==> src/rtl/sysarray_ctrl_if.sv <==
// Handshake and data bundle between the operand source, the sequencer and the array.
interface sysarray_ctrl_if #(
  parameter int n           = 8,
  parameter int matrix_size = 4
);
  logic start;
  logic ready_in;
  logic abort;
  logic [matrix_size-1:0][matrix_size-1:0][n-1:0]   a_in;
  logic [matrix_size-1:0][matrix_size-1:0][n-1:0]   b_in;
  logic [matrix_size-1:0][n-1:0]                    a_feed;
  logic [matrix_size-1:0][n-1:0]                    b_feed;
  logic pe_clear;
  logic pe_en;
  logic [matrix_size-1:0][matrix_size-1:0][2*n-1:0] c_in;
  logic [matrix_size-1:0][matrix_size-1:0][2*n-1:0] c_out;
  logic out_valid;
  logic out_ready;
  logic busy;

  // Source / array side.
  modport master (
    output start, abort, a_in, b_in, c_in, out_ready,
    input  ready_in, a_feed, b_feed, pe_clear, pe_en, c_out, out_valid, busy
  );

  // Sequencer side.
  modport slave (
    input  start, abort, a_in, b_in, c_in, out_ready,
    output ready_in, a_feed, b_feed, pe_clear, pe_en, c_out, out_valid, busy
  );
endinterface

==> src/rtl/sysarray_ctrl.sv <==
// Sequencer for an NxN output-stationary systolic array: captures A/B, clears
// the PEs, streams skewed wavefronts, drains, then holds C on valid/ready.
// All array-facing outputs are registered from the current state, so they
// trail the FSM by one cycle.
module sysarray_ctrl #(
  parameter int n           = 8,
  parameter int matrix_size = 4,
  parameter int DRAIN_CYC   = 2
) (
  input  logic           clk,
  input  logic           rst,
  sysarray_ctrl_if.slave bus
);
  localparam int N    = matrix_size;
  localparam int CMAX = (3*N > DRAIN_CYC) ? 3*N : DRAIN_CYC;
  localparam int CW   = $clog2(CMAX + 1);
  localparam logic [CW-1:0] FEED_LAST  = CW'(3*N - 3);
  localparam logic [CW-1:0] DRAIN_LAST = CW'(DRAIN_CYC - 1);

  typedef enum logic [2:0] {IDLE, CLEAR, FEED, DRAIN, HOLD} state_t;

  state_t state, nxt;
  logic [CW-1:0] cnt, cnt_nx;
  logic accept;
  logic [N-1:0][N-1:0][n-1:0] a_q, b_q;
  logic [N-1:0][n-1:0] a_nx, b_nx;

  assign bus.ready_in = (state == IDLE);
  assign bus.busy     = (state != IDLE);

  // State and phase counter.
  always_ff @(posedge clk or posedge rst) begin
    if (rst) begin
      state <= IDLE;
      cnt   <= '0;
    end else begin
      state <= nxt;
      cnt   <= cnt_nx;
    end
  end

  // Next state; abort overrides everything and drops a same-cycle start.
  always_comb begin
    nxt    = state;
    cnt_nx = cnt;
    accept = 1'b0;
    case (state)
      IDLE:  if (bus.start) begin nxt = CLEAR; accept = 1'b1; end
      CLEAR: begin nxt = FEED; cnt_nx = '0; end
      FEED:  if (cnt == FEED_LAST) begin nxt = DRAIN; cnt_nx = '0; end
             else cnt_nx = cnt + 1'b1;
      DRAIN: if (cnt == DRAIN_LAST) begin nxt = HOLD; cnt_nx = '0; end
             else cnt_nx = cnt + 1'b1;
      HOLD:  if (bus.out_valid && bus.out_ready) nxt = IDLE;
      default: nxt = IDLE;
    endcase
    if (bus.abort) begin
      nxt    = IDLE;
      cnt_nx = '0;
      accept = 1'b0;
    end
  end

  // Operand capture on the start-accept edge.
  always_ff @(posedge clk or posedge rst) begin
    if (rst) begin
      a_q <= '0;
      b_q <= '0;
    end else if (accept) begin
      a_q <= bus.a_in;
      b_q <= bus.b_in;
    end
  end

  // Wavefront skew: row i / column j carries element k when cnt == lane + k.
  always_comb begin
    a_nx = '0;
    b_nx = '0;
    if (state == FEED) begin
      for (int i = 0; i < N; i++) begin
        for (int k = 0; k < N; k++) begin
          if (cnt == CW'(i + k)) begin
            a_nx[i] = a_q[i][k];
            b_nx[i] = b_q[k][i];
          end
        end
      end
    end
  end

  // Registered array controls, feeds and result handshake.
  always_ff @(posedge clk or posedge rst) begin
    if (rst) begin
      bus.pe_clear  <= 1'b0;
      bus.pe_en     <= 1'b0;
      bus.a_feed    <= '0;
      bus.b_feed    <= '0;
      bus.out_valid <= 1'b0;
      bus.c_out     <= '0;
    end else if (bus.abort) begin
      bus.pe_clear  <= 1'b0;
      bus.pe_en     <= 1'b0;
      bus.a_feed    <= '0;
      bus.b_feed    <= '0;
      bus.out_valid <= 1'b0;
    end else begin
      bus.pe_clear <= (state == CLEAR);
      bus.pe_en    <= (state == FEED) || (state == DRAIN);
      bus.a_feed   <= a_nx;
      bus.b_feed   <= b_nx;
      // First HOLD edge is the last edge the array is advanced: sample C once.
      if (state == HOLD && !bus.out_valid) begin
        bus.out_valid <= 1'b1;
        bus.c_out     <= bus.c_in;
      end else if (bus.out_valid && bus.out_ready) begin
        bus.out_valid <= 1'b0;
      end
    end
  end
endmodule

==> src/flat_wrapper.sv <==
// flat-port wrapper written by rule: the top's interface ports become plain ports
module sysarray_ctrl_flat 
#(
  parameter int n           = 8,
  parameter int matrix_size = 4,
  parameter int DRAIN_CYC   = 2
)
  (clk, rst, bus_start, bus_abort, bus_a_in, bus_b_in, bus_c_in, bus_out_ready, bus_ready_in, bus_a_feed, bus_b_feed, bus_pe_clear, bus_pe_en, bus_c_out, bus_out_valid, bus_busy);
  sysarray_ctrl_if #(.n(n), .matrix_size(matrix_size)) bus_i ();
  input  logic clk;
  input  logic rst;
  input wire logic [$bits(bus_i.start)-1:0] bus_start;
  input wire logic [$bits(bus_i.abort)-1:0] bus_abort;
  input wire logic [$bits(bus_i.a_in)-1:0] bus_a_in;
  input wire logic [$bits(bus_i.b_in)-1:0] bus_b_in;
  input wire logic [$bits(bus_i.c_in)-1:0] bus_c_in;
  input wire logic [$bits(bus_i.out_ready)-1:0] bus_out_ready;
  output wire logic [$bits(bus_i.ready_in)-1:0] bus_ready_in;
  output wire logic [$bits(bus_i.a_feed)-1:0] bus_a_feed;
  output wire logic [$bits(bus_i.b_feed)-1:0] bus_b_feed;
  output wire logic [$bits(bus_i.pe_clear)-1:0] bus_pe_clear;
  output wire logic [$bits(bus_i.pe_en)-1:0] bus_pe_en;
  output wire logic [$bits(bus_i.c_out)-1:0] bus_c_out;
  output wire logic [$bits(bus_i.out_valid)-1:0] bus_out_valid;
  output wire logic [$bits(bus_i.busy)-1:0] bus_busy;
  assign bus_i.start = bus_start;
  assign bus_i.abort = bus_abort;
  assign bus_i.a_in = bus_a_in;
  assign bus_i.b_in = bus_b_in;
  assign bus_i.c_in = bus_c_in;
  assign bus_i.out_ready = bus_out_ready;
  assign bus_ready_in = bus_i.ready_in;
  assign bus_a_feed = bus_i.a_feed;
  assign bus_b_feed = bus_i.b_feed;
  assign bus_pe_clear = bus_i.pe_clear;
  assign bus_pe_en = bus_i.pe_en;
  assign bus_c_out = bus_i.c_out;
  assign bus_out_valid = bus_i.out_valid;
  assign bus_busy = bus_i.busy;
  sysarray_ctrl #(.n(n), .matrix_size(matrix_size), .DRAIN_CYC(DRAIN_CYC)) u_core (.clk(clk), .rst(rst), .bus(bus_i));
endmodule
==> config.mk <==
export PLATFORM = ihp-sg13g2
export DESIGN_NAME = sysarray_ctrl_flat
export DESIGN_NICKNAME = d
export VERILOG_FILES = /design/src/rtl/sysarray_ctrl_if.sv /design/src/rtl/sysarray_ctrl.sv /design/src/flat_wrapper.sv
export SDC_FILE = /design/constraint.sdc
export NUM_CORES = 1
export LEC_CHECK = 0
export BUFFER_PORTS_ARGS = -buffer_cell sg13g2_buf_2
export CAP_MARGIN = 10
export CORE_MARGIN = 20
export CORE_UTILIZATION = 49
export CTS_CLUSTER_SIZE = 7
export DETAILED_ROUTE_END_ITERATION = 8
export HOLD_SLACK_MARGIN = 0.08
export PLACE_DENSITY = 0.79
export SYNTH_ARGS = -nofsm -noshare
export SYNTH_HDL_FRONTEND = slang
export SYNTH_SLANG_ARGS = --single-unit
==> constraint.sdc <==
create_clock -name clk -period 25.2 [get_ports clk]
set_input_delay 2.52 -clock clk [delete_from_list [all_inputs] [get_ports clk]]
set_output_delay 2.52 -clock clk [all_outputs]
set_load 0.01 [all_outputs]
==> Word level (Yosys, flattened, before mapping) <==
Cells that the tools add are included.
{ "word_totals": {"ff_bits": 586, "word_cells": 143, "in_bits": 517, "output_inout_bits": 325} }
{ "op_classes": {"add_sub_neg": 1, "muxes": 54, "bitwise_logic": 1, "n_reduce_logical": 11, "eq_ne": 15} }
{ "op_table": {"columns": ["op", "count"], "rows": [
  ["$mux 8", 32],
  ["$mux 32", 4],
  ["$mux 3", 5],
  ["$pmux 3 s5", 1],
  ["$eq 4x3->1 const B", 3],
  ["$mux 4", 3],
  ["$pmux 4 s3", 1],
  ["$ne 3x2->1 const B", 3],
  ["$eq 4x2->1 const B", 2],
  ["$mux 1", 8],
  ["$eq 3x2->1 const B", 2],
  ["$reduce_bool 3->1", 2],
  ["$add 4x1->4 const B", 1],
  ["$eq 4x1->1 const B", 1],
  ["$eq 4x4->1 const B", 1],
  ["$logic_not 4->1", 1],
  ["$reduce_and 4->1", 1],
  ["$reduce_bool 4->1", 1],
  ["$eq 3x1->1 const B", 1],
  ["$eq 3x3->1 const B", 1],
  ["$logic_not 3->1", 1],
  ["$ne 3x3->1 const B", 1],
  ["$logic_and 1x1->1", 2],
  ["$reduce_and 2->1", 1],
  ["other kinds (3)", 3]
]} }

==> Longest topological paths before layout <==
Gate-level depths: netlist of the first run.
{ "depth": {"word_depth": 7, "ltp_mapped": 8, "ltp_nobuf": 5} }

==> Worst setup path after synthesis of the first run <==
OpenSTA, ideal clock, no wires.
{ "synth_path": {"path_type": "input to register", "startpoint": "input bus_abort", "endpoint": "register u_core.b_q[100] (netlist bit)", "setup_slack_ns": 21.864, "path_stages": 8, "required_ns": 25.082, "arrival_time_ns": 3.219, "setup_ns": 0.118, "n_path_buf": 5, "path_cell_list": "buf_4 -> nor2_2 -> nand3_1 -> buf_1 -> buf_8 -> buf_8 -> buf_8 -> mux2_1"} }
{ "synth_between": {"elab_chain_cells": 1} }
{ "synth_rtl": {"columns": ["element", "line", "rtl"], "rows": [
  ["start, declared", "flat_wrapper.sv:13", "input wire logic [$bits(bus_i.abort)-1:0] bus_abort;"],
  ["$mux 1", "sysarray_ctrl.sv:57", "if (bus.abort) begin"],
  ["end signal, assigned", "sysarray_ctrl.sv:71", "b_q <= bus.b_in;"],
  ["end, declared", "sysarray_ctrl.sv:25", "logic [N-1:0][N-1:0][n-1:0] a_q, b_q;"]
]} }
Every way passes these cells.
A chain may end at the register's enable or synchronous reset.

==> flow_metrics.py, run 1 <==
metrics = {
    "pwr": {
        "pwr_density_cell_mw_per_mm2": 46.6,
        "swShare_pct": 16.4,
        "ir_worst_vdd_uv": 664,
        "clkPwrFrac_pct": 36.4,
        "net-switching-power_mw": 0.427,
        "seqPwrFrac_pct": 56.2,
        "internal_power_mw": 2.18,
        "pwr-share-comb_pct": 7.4,
        "leakage_nw": 2550,
    },
    "timing": {
        "min_period_ns": 4.47,
        "worst_slack_ns": 20.73,
        "setup_viol": 0,
        "max-slew-margin-rel_pct": 78.0,
        "fmax_mhz": 224,
        "rsz0062_at_grt": "false",
        "skew_ns": 0.0259,
        "fin_setup_tns_ns": 0,
        "fin_crit_sh_pct": 17.7,
        "hold_violations": 0,
        "worstMarginPinSlew_ns": 0.551,
        "drv_fanout": 1,
        "slew_viol_final": 0,
    },
    "drt": {
        "wl_per_cell_um": 44.9,
        "drtPass1Iterations": 4,
        "drt_iter0_drc": 1318,
        "wl_um": 118000,
        "vias_per_cell": 6.57,
        "drcViolationCount": 0,
        "ant_nets": 0,
        "num_vias": 17200,
    },
    "floorplanning": {
        "ios": 842,
        "die_y_um": 340,
        "start_util_pct": 49.9,
        "die-area_mm2": 0.115,
        "nWellTaps": 0,
        "die_width_um": 340,
        "std_cell_rows": 78,
        "core_area_mm2": 0.0882,
    },
    "clock_tree": {
        "cts_buffers": 101,
        "cts.sinks": 586,
        "cts_resized": 0,
        "cts-hold-fix-buffers": 0,
        "cts_max_path_buffers": 3,
        "clk_latency_ns": 0.35,
        "cts_root_buf": "buf_16",
        "htreeDepth": 4,
        "cts.clk_slew.worst_paths_ns": 0.02,
        "cts_tree": "built",
        "cts_setup_buffers": 0,
    },
    "critical_path": {
        "critical_path_arrival_ns": 4.64,
        "start_kind": "primary input",
        "reg2regPathDepth": 10,
        "r2r_slack_ns": 22.78,
        "required_ns": 25.37,
        "worstSetupPathType": "in -> async",
        "cp_max_fo": 8,
        "cp-end-kind": "asynchronous set/reset pin",
        "timing.rr.start": "u_core.cnt[1]",
        "reg2reg_to": "u_core.bus.a_feed[13]",
    },
    "synthesis": {
        "yosys.area.top_type": "dfrbpq_1",
        "synth_warnings": 1,
        "synth-seq-cells": 586,
        "netlist_area_mm2": 0.0440,
        "netlist_instances": 1550,
        "ys_seq_area_share_pct": 65.3,
        "syn_area_per_cell_um2": 28.4,
        "synth_top_area_share_pct": 65.3,
        "synthDistinctLibCells": 31,
        "syn_nets": 2067,
        "synth_area_leaders": "dfrbpq_1, mux2_1, buf_16",
    },
    "cells_and_area": {
        "areaGrowthSynthToFinish_pct": 27.4,
        "regArea_mm2": 0.0287,
        "multi_input_area_mm2": 0.0127,
        "final_cell_mix": "buf_2, dfrbpq_1, mux2_1",
        "fillers": 3820,
        "drive_above_1_share_pct": 36.6,
        "finalNetCount": 3129,
        "layout_commonest_cell": "buf_2",
    },
    "placement": {
        "place_ws_ns": 20.33,
        "routabilityCongestion": 0.684,
        "numPortBuffers": 841,
        "dp_hpwl_um": 96600,
    },
    "status": {
        "failed_checks": "fanout limit",
        "status": "finished, violations left",
    },
    "run": {
        "max_cap_viol_count": 0,
    },
    "global_route": {
        "antenna_found_initial": 3,
        "grt_pass1_wl_um": 163000,
        "grtUsageTotal_pct": 12.8,
        "grt_pass1_vias": 18300,
        "grt_max_degree": 17,
        "overflow": 0,
    },
    "worst_hold_path": {
        "worstHoldStart": "u_core.bus.c_out[238]",
        "hp-class": "reg -> reg",
        "whs_endpoint": "u_core.bus.c_out[238]",
        "whs_path_depth": 1,
    },
}
[per-stage QoR]
step	cell area [µm²]	std cells	hold slack [ns]	utilization (%)	power, mW
final	56000	2624	0.313	63.5	2.61
after global routing	56000	2624	0.320	63.5	2.66
after CTS	56000	2623	0.316	63.5	2.61
after detailed placement	50900	2509	0.309	57.7	1.67
after global placement	50900	2509	0.308	57.7	1.66
after floorplan	44000	1550	0.299	-	1.62
[cells by family (layout without fill, tap and decap cells)]
family          count (synthesis)  count (layout)  share of synthesized area (%)
compound gates                172             172                           4.24
xor+xnor                        1               1                         0.0330
buf+inv                       128            1201                           5.69
flops                         586             586                           65.3
mux                           514             514                           21.2
other cells                     0               1                              0
simple gates                  149             149                           3.50
[cells in the mapped netlist, drive strengths merged]
cell type	number
a21o	4
a21oi	66
a221oi	32
a22oi	65
and2	3
and3	1
buf	121
dfrbpq	586
inv	7
mux2	514
nand2	5
nand2b	20
nand3	3
nand3b	64
nand4	1
nor2	41
nor2b	3
nor3	1
nor4	4
o21ai	5
or2	2
or3	1
xnor2	1
[critical path: stages]
cell and delay (ns):
buf_2 0.06, inv_1 0.17, buf_1 0.25, buf_1 0.24, buf_1 0.25, buf_1 0.24
buf_1 0.19, buf_1 0.22, buf_1 0.25, buf_1 0.25
[how the worst max path moves through the flow]
stage | startpoint | to | slack [ns] | depth (start not counted)
2_1_floorplan | rst | u_core.a_q[0] | 12.64 | 1
3_3_place_gp | rst | u_core.bus.b_feed[3] | 20.46 | 10
3_5_place_dp | rst | u_core.bus.b_feed[3] | 20.33 | 10
4_1_cts | rst | u_core.b_q[3] | 20.71 | 10
5_1_grt | rst | u_core.b_q[3] | 20.67 | 10
6_report | rst | u_core.b_q[3] | 20.73 | 10
[final cells by class]
cell class	instances	area share, %
Antenna cell	1	0.00972
Clock buffer	113	9.15
Clock inverter	1	0.0130
Multi-Input combinational cell	836	22.8
Sequential cell	586	51.3
Inverter	7	0.0713
Timing Repair Buffer	1080	16.7
[state kept, by name, indices dropped and copies added, names as in the netlist]
| register | count |
|---|---|
| u_core.bus.out_valid | 1 |
| u_core.cnt | 4 |
| u_core.state | 3 |
| u_core.bus.pe_en | 1 |
| u_core.bus.b_feed | 32 |
| u_core.bus.a_feed | 32 |
| u_core.bus.c_out | 256 |
| u_core.a_q | 128 |
| u_core.b_q | 128 |
| u_core.bus.pe_clear | 1 |
[power by group through the flow]
stage	clock (mW)	sequential [mW]	combinational, mW
2_1_floorplan	0	1.51	0.107
3_3_place_gp	0	1.47	0.186
3_5_place_dp	0	1.47	0.191
4_1_cts	0.947	1.47	0.194
5_1_grt	0.981	1.48	0.208
6_report	0.949	1.47	0.194
[per-layer routing]
metal	routed length, µm	track usage, %
Metal2	64000	32.6
Metal3	50300	19.6
Metal4	3540	0.567
Metal5	0	0
Power figures use the tool's default switching activity.
==> inputs of run 2 (changes only) <==
Settings changed: ABC_AREA set to 1.
Clock period 25.2 ns to 4.3 ns, I/O delays scaled along.
==> run 2 against run 1 <==
Critical path type is now reg -> reg. Sequential power rose to 7.6 times the previous value. Critical endpoint unchanged. Synthesized cell count down 5.2%. The run still ends with fanout limit unresolved. Clock skew down 0.015 ns. Register-to-register slack worse by 21 ns. Non-clock buffer count down 11.
==> flow_metrics.py, run 2 <==
metrics = {
    "timing": {
        "worstMarginPinSlew_ns": 0.386,
        "max-slew-margin-rel_pct": 84.6,
        "setup_viol": 0,
        "min_period_ns": 2.07,
        "fin_setup_tns_ns": 0,
        "fin_crit_sh_pct": 48.0,
        "fmax_mhz": 484,
        "slew_viol_final": 0,
        "rsz0062_at_grt": "false",
        "drv_fanout": 1,
        "hold_violations": 0,
        "skew_ns": 0.0104,
    },
    "clock_tree": {
        "cts_resized": 0,
        "cts-hold-fix-buffers": 0,
        "cts_max_path_buffers": 3,
        "cts.sinks": 586,
        "cts_buffers": 101,
        "cts_tree": "built",
        "cts_root_buf": "buf_16",
        "cts.clk_slew.worst_paths_ns": 0.02,
        "clk_latency_ns": 0.33,
        "htreeDepth": 4,
        "cts_setup_buffers": 0,
    },
    "floorplanning": {
        "core_area_mm2": 0.0865,
        "die-area_mm2": 0.114,
        "die_y_um": 338,
        "die_width_um": 338,
        "start_util_pct": 50.2,
        "nWellTaps": 0,
        "std_cell_rows": 77,
        "ios": 842,
    },
    "cells_and_area": {
        "layout_commonest_cell": "buf_2",
        "fillers": 3741,
        "areaGrowthSynthToFinish_pct": 26.9,
        "finalNetCount": 3055,
        "final_util_pct": 63.7,
        "fin_cells": 2551,
        "largest_reg_flops": 256,
        "final_cell_mix": "buf_2, dfrbpq_1, mux2_1",
        "drive_above_1_share_pct": 38.1,
        "multi_input_area_mm2": 0.0118,
        "top_regs": "u_core.bus.c_out x256, u_core.a_q x128, u_core.b_q x128",
        "max_flop_register": "u_core.bus.c_out",
        "regArea_mm2": 0.0287,
    },
    "placement": {
        "routabilityCongestion": 0.711,
        "numPortBuffers": 841,
        "dp_hpwl_um": 94800,
        "place_inst": 2435,
    },
    "synthesis": {
        "netlist_area_mm2": 0.0434,
        "yosys.area.top_type": "dfrbpq_1",
        "netlist_instances": 1470,
        "syn_area_per_cell_um2": 29.5,
        "syn_nets": 1987,
        "synth_top_area_share_pct": 66.2,
        "synth-seq-cells": 586,
        "synth_most_common_cell": "dfrbpq_1",
        "synth_warnings": 1,
        "ys_seq_area_share_pct": 66.2,
        "yosys-top-cells-count": "dfrbpq_1, mux2_1, a22oi_1",
        "synth_area_leaders": "dfrbpq_1, mux2_1, buf_16",
        "synthDistinctLibCells": 25,
        "synth_flop_cell": "dfrbpq_1",
    },
    "global_route": {
        "grt_max_degree": 17,
        "antenna_found_initial": 0,
        "overflow": 0,
        "grt_pass1_wl_um": 158000,
        "grt_pass1_vias": 17900,
        "grtUsageTotal_pct": 12.6,
    },
    "critical_path": {
        "critical_path_arrival_ns": 2.27,
        "start_kind": "register",
        "required_ns": 4.51,
        "cp-end-kind": "register",
        "worstSetupPathType": "reg -> reg",
        "cp_max_fo": 7,
    },
    "run": {
        "max_cap_viol_count": 0,
    },
    "status": {
        "failed_checks": "fanout limit",
        "status": "finished, violations left",
    },
    "drt": {
        "vias_per_cell": 6.46,
        "drt_iter0_drc": 1289,
        "num_vias": 16500,
        "wl_um": 116000,
        "wl_per_cell_um": 45.3,
        "drcViolationCount": 0,
        "ant_nets": 0,
        "drtPass1Iterations": 5,
    },
    "pwr": {
        "pwr_density_cell_mw_per_mm2": 362,
        "ir_worst_vdd_uv": 7600,
        "leakage_nw": 2490,
    },
    "worst_hold_path": {
        "hp-class": "in -> reg",
    },
}
-- run 2: metrics by stage --
stage,setup WS [ns],power (mW),hold WS (ns),instance area [µm²]
after floorplan,1.16,13.1,0.270,43400
after global placement,2.11,14.2,0.302,49900
after detailed placement,2.06,14.4,0.298,49900
after CTS,2.22,19.9,0.219,55000
after global routing,2.08,20.5,0.211,55000
final,2.23,19.9,0.281,55000
-- run 2: worst paths after layout --
path                                          to             from  slack [ns]  cells after the start
max                                u_core.b_q[3]  u_core.state[0]        2.23                     10
min                          u_core.bus.pe_clear        bus_abort        0.28                      2
max reg2reg                        u_core.b_q[3]  u_core.state[0]        2.23                     10
min reg2reg                  u_core.bus.pe_clear  u_core.state[1]        0.31                      1
max in group asynchronous         u_core.a_q[47]              rst        2.73                      7
min in group asynchronous  u_core.bus.c_out[243]              rst        0.34                      2
-- run 2: final cells by class --
class	count	share of cell area, %
antenna	2	0.0198
clock buffer	113	9.31
clock inverter	1	0.0132
inverter	14	0.191
multi-input combinational	766	21.4
sequential	586	52.1
timing repair buffer	1069	16.9
-- run 2: worst max-delay path, cell delays in order (launching register included) --
cell and delay (ns):
dfrbpq_1 0.24, inv_8 0.04, nand3_1 0.17, inv_2 0.06, nand3_1 0.27, buf_1 0.21, buf_1 0.19, buf_1 0.21
buf_1 0.18, buf_1 0.20, mux2_1 0.18
-- run 2: cells by family after synthesis --
family                    count (synthesis)  synth area share, %
DFF                                     586                 66.2
muxes                                   512                 21.4
AOI/OAI and AO/OA                       200                 4.71
buffers and inverters                   118                 6.59
and+or+nand+nor                          53                 1.05
xor gates and xnor gates                  1               0.0335
-- run 2: metal layers --
layer   share of wire [%]  wire [µm]  GRT usage, %  vias to the layer above
Metal4                2.4       2740         0.336                        6
Metal3                 44      51400          20.4                      356
Metal5              0.015         17             0                        -
Metal2                 53      61500          30.8                     8143
Metal1                  -          -             -                     7984
-- run 2: where the power goes --
group	internal (mW)	total, mW	switching [mW]
Combinational	1.84	3.21	1.37
Sequential	10.3	11.2	0.851
Clock	3.81	5.52	1.71
==> inputs of run 3 (changes only) <==
Clock period 4.3 ns to 2.1 ns, I/O delays scaled along.
==> run 3 against run 2 <==
Clock skew grew 0.0036 ns. Global-route usage grew 4.6 points. Largest cell class unchanged. Worst setup slack worse by 1.9 ns. Combinational power rose by 140%. Register-to-register slack worse by 1.8 ns. Die area is the same. Flip-flop and latch count is the same. Hold slack lost 0.081 ns. The flow still finishes with violations (fanout limit).
==> flow_metrics.py, run 3 (same netlist as run 2, synthesis figures left out) <==
metrics = {
    "run": {
        "max_cap_viol_count": 0,
    },
    "timing": {
        "skew_ns": 0.0140,
        "worstMarginPinSlew_ns": 0.396,
        "setup_viol": 0,
        "slew_viol_final": 0,
        "max-slew-margin-rel_pct": 84.2,
        "min_period_ns": 1.74,
        "fmax_mhz": 573,
        "fin_crit_sh_pct": 83.1,
        "hold_violations": 0,
        "drv_fanout": 1,
        "fin_setup_tns_ns": 0,
        "rsz0062_at_grt": "false",
    },
    "clock_tree": {
        "cts_buffers": 101,
        "cts_root_buf": "buf_16",
        "clk_latency_ns": 0.35,
        "cts.clk_slew.worst_paths_ns": 0.03,
        "cts_resized": 0,
        "cts-hold-fix-buffers": 514,
        "cts_setup_buffers": 0,
        "cts_max_path_buffers": 3,
        "cts_tree": "built",
        "cts.sinks": 586,
        "htreeDepth": 4,
    },
    "status": {
        "failed_checks": "fanout limit",
        "status": "finished, violations left",
    },
    "pwr": {
        "pwr_density_cell_mw_per_mm2": 672,
        "internal_power_mw": 33.3,
        "clkPwrFrac_pct": 27.4,
        "ir_worst_vdd_uv": 12300,
        "pwr-share-comb_pct": 18.2,
        "leakage_nw": 2200,
        "net-switching-power_mw": 9.60,
        "seqPwrFrac_pct": 54.4,
        "swShare_pct": 22.4,
    },
    "cells_and_area": {
        "fillers": 2877,
        "final_cell_mix": "buf_2, dfrbpq_1, dlygate4sd3_1",
        "largest_reg_flops": 256,
        "max_flop_register": "u_core.bus.c_out",
        "layout_commonest_cell": "buf_2",
        "top_regs": "u_core.bus.c_out x256, u_core.a_q x128, u_core.b_q x128",
        "areaGrowthSynthToFinish_pct": 47.1,
        "finalNetCount": 3596,
        "stdcell_area_mm2": 0.0638,
        "drive_above_1_share_pct": 32.0,
    },
    "global_route": {
        "antenna_found_initial": 5,
        "grt_max_degree": 17,
        "grt_pass1_vias": 21300,
        "grtUsageTotal_pct": 17.2,
        "overflow": 0,
        "grt_pass1_wl_um": 211000,
    },
    "floorplanning": {
        "ios": 842,
        "nWellTaps": 0,
        "die-area_mm2": 0.114,
        "std_cell_rows": 77,
        "start_util_pct": 50.2,
        "die_y_um": 338,
        "core_area_mm2": 0.0865,
        "die_width_um": 338,
    },
    "critical_path": {
        "required_ns": 2.32,
        "cp_max_fo": 8,
        "cp_top_family": "buffers and inverters",
        "cp_slowest_cell": "dlygate4sd3_1",
        "r2r_slack_ns": 0.39,
        "worstSetupPathType": "in -> reg",
        "cp_common_cell": "buf_1",
        "worstPathCellList": "dlygate4sd3_1 > buf_2 > inv_1 > nand3b_1 > buf_8 > buf_1 > buf_1 > buf_1 > mux2_1",
        "start_kind": "primary input",
        "path_buf_inv": 7,
        "cp-end-kind": "register",
        "slowest_delay_ns": 0.36,
        "critical_path_arrival_ns": 1.97,
    },
    "worst_hold_path": {
        "hp-class": "in -> reg",
    },
    "drt": {
        "ant_nets": 0,
        "num_vias": 21600,
        "metal4_length_um": 15200,
        "vias_per_cell": 6.99,
        "wl_per_cell_um": 50.4,
        "wl_um": 156000,
        "wl_metal2_um": 81300,
        "drtPass1Iterations": 5,
        "wl_metal3_um": 59400,
        "highest_layer": "Metal5",
        "drcViolationCount": 0,
        "drt_iter0_drc": 2519,
    },
    "placement": {
        "dpl_cell_area_mm2": 0.0502,
        "dp_hpwl_um": 95700,
        "routabilityCongestion": 0.691,
        "numPortBuffers": 841,
    },
}
==> run 3: changes by cell type in the layout (fill, tap and decap cells not counted) <==
cell | before | now
antennanp | 2 | 5
buf_4 | 0 | 3
buf_2 | 843 | 851
inv_8 | 1 | 2
buf_8 | 0 | 5
buf_1 | 226 | 237
dlygate4sd3_1 | 0 | 514
inv_4 | 1 | 0
==> run 3: final timing paths <==
kind                                       from                    end  cells after the start
worst max-delay path                  bus_abort  u_core.bus.c_out[185]                      9
worst min-delay path                  bus_start        u_core.state[2]                      5
worst max register to register  u_core.state[0]  u_core.bus.c_out[185]                      8
worst min register to register  u_core.state[1]    u_core.bus.pe_clear                      1
max in group asynchronous                   rst  u_core.bus.c_out[227]                      6
min in group asynchronous                   rst  u_core.bus.c_out[211]                      3
==> run 3: final cells by class <==
type                    instances  area [µm²]  area share (%)
clock inverters                 1        7.26          0.0114
flip-flops and latches        586       28700            45.0
clock buffers                 113        5130            8.04
inverters                      14         112           0.176
repair buffers               1610       18000            28.2
multi-input cells             766       11800            18.5
diodes                          5        27.2          0.0427
==> run 3: worst register-to-register path: cells and delay by family (launching register included) <==
| family | cells | stage delay [ns] |
|---|---|---|
| flops | 1 | 0.26 |
| simple gates | 2 | 0.18 |
| buf+inv | 5 | 0.91 |
| mux | 1 | 0.25 |
==> run 3: metrics by stage <==
step                hold WS, ns  utilization (%)  power, mW  instances  setup WS, ns
finish                    0.200             73.8       42.9       3095         0.355
CTS                       0.153             73.7       41.5       3090         0.440
global route              0.157             73.8       43.7       3095         0.307
detailed placement        0.296             58.1       29.5       2462         0.493
floorplan                 0.270                -       26.6       1470         0.401
global placement          0.291             58.1       29.2       2462         0.556
==> run 3: power by group through the flow <==
stage / clock, mW / sequential, mW / combinational (mW)
2_1_floorplan: 0 / 22.7 / 3.95
3_3_place_gp: 0 / 22.8 / 6.40
3_5_place_dp: 0 / 22.9 / 6.58
4_1_cts: 11.4 / 22.9 / 7.26
5_1_grt: 12.1 / 23.5 / 8.17
6_report: 11.8 / 23.3 / 7.80
==> run 3: layer usage <==
layer | global-route usage (%) | up-vias
Metal1 | - | 9073
Metal2 | 45.3 | 11000
Metal3 | 23.2 | 1506
Metal4 | 2.90 | 34
Metal5 | 0 | -
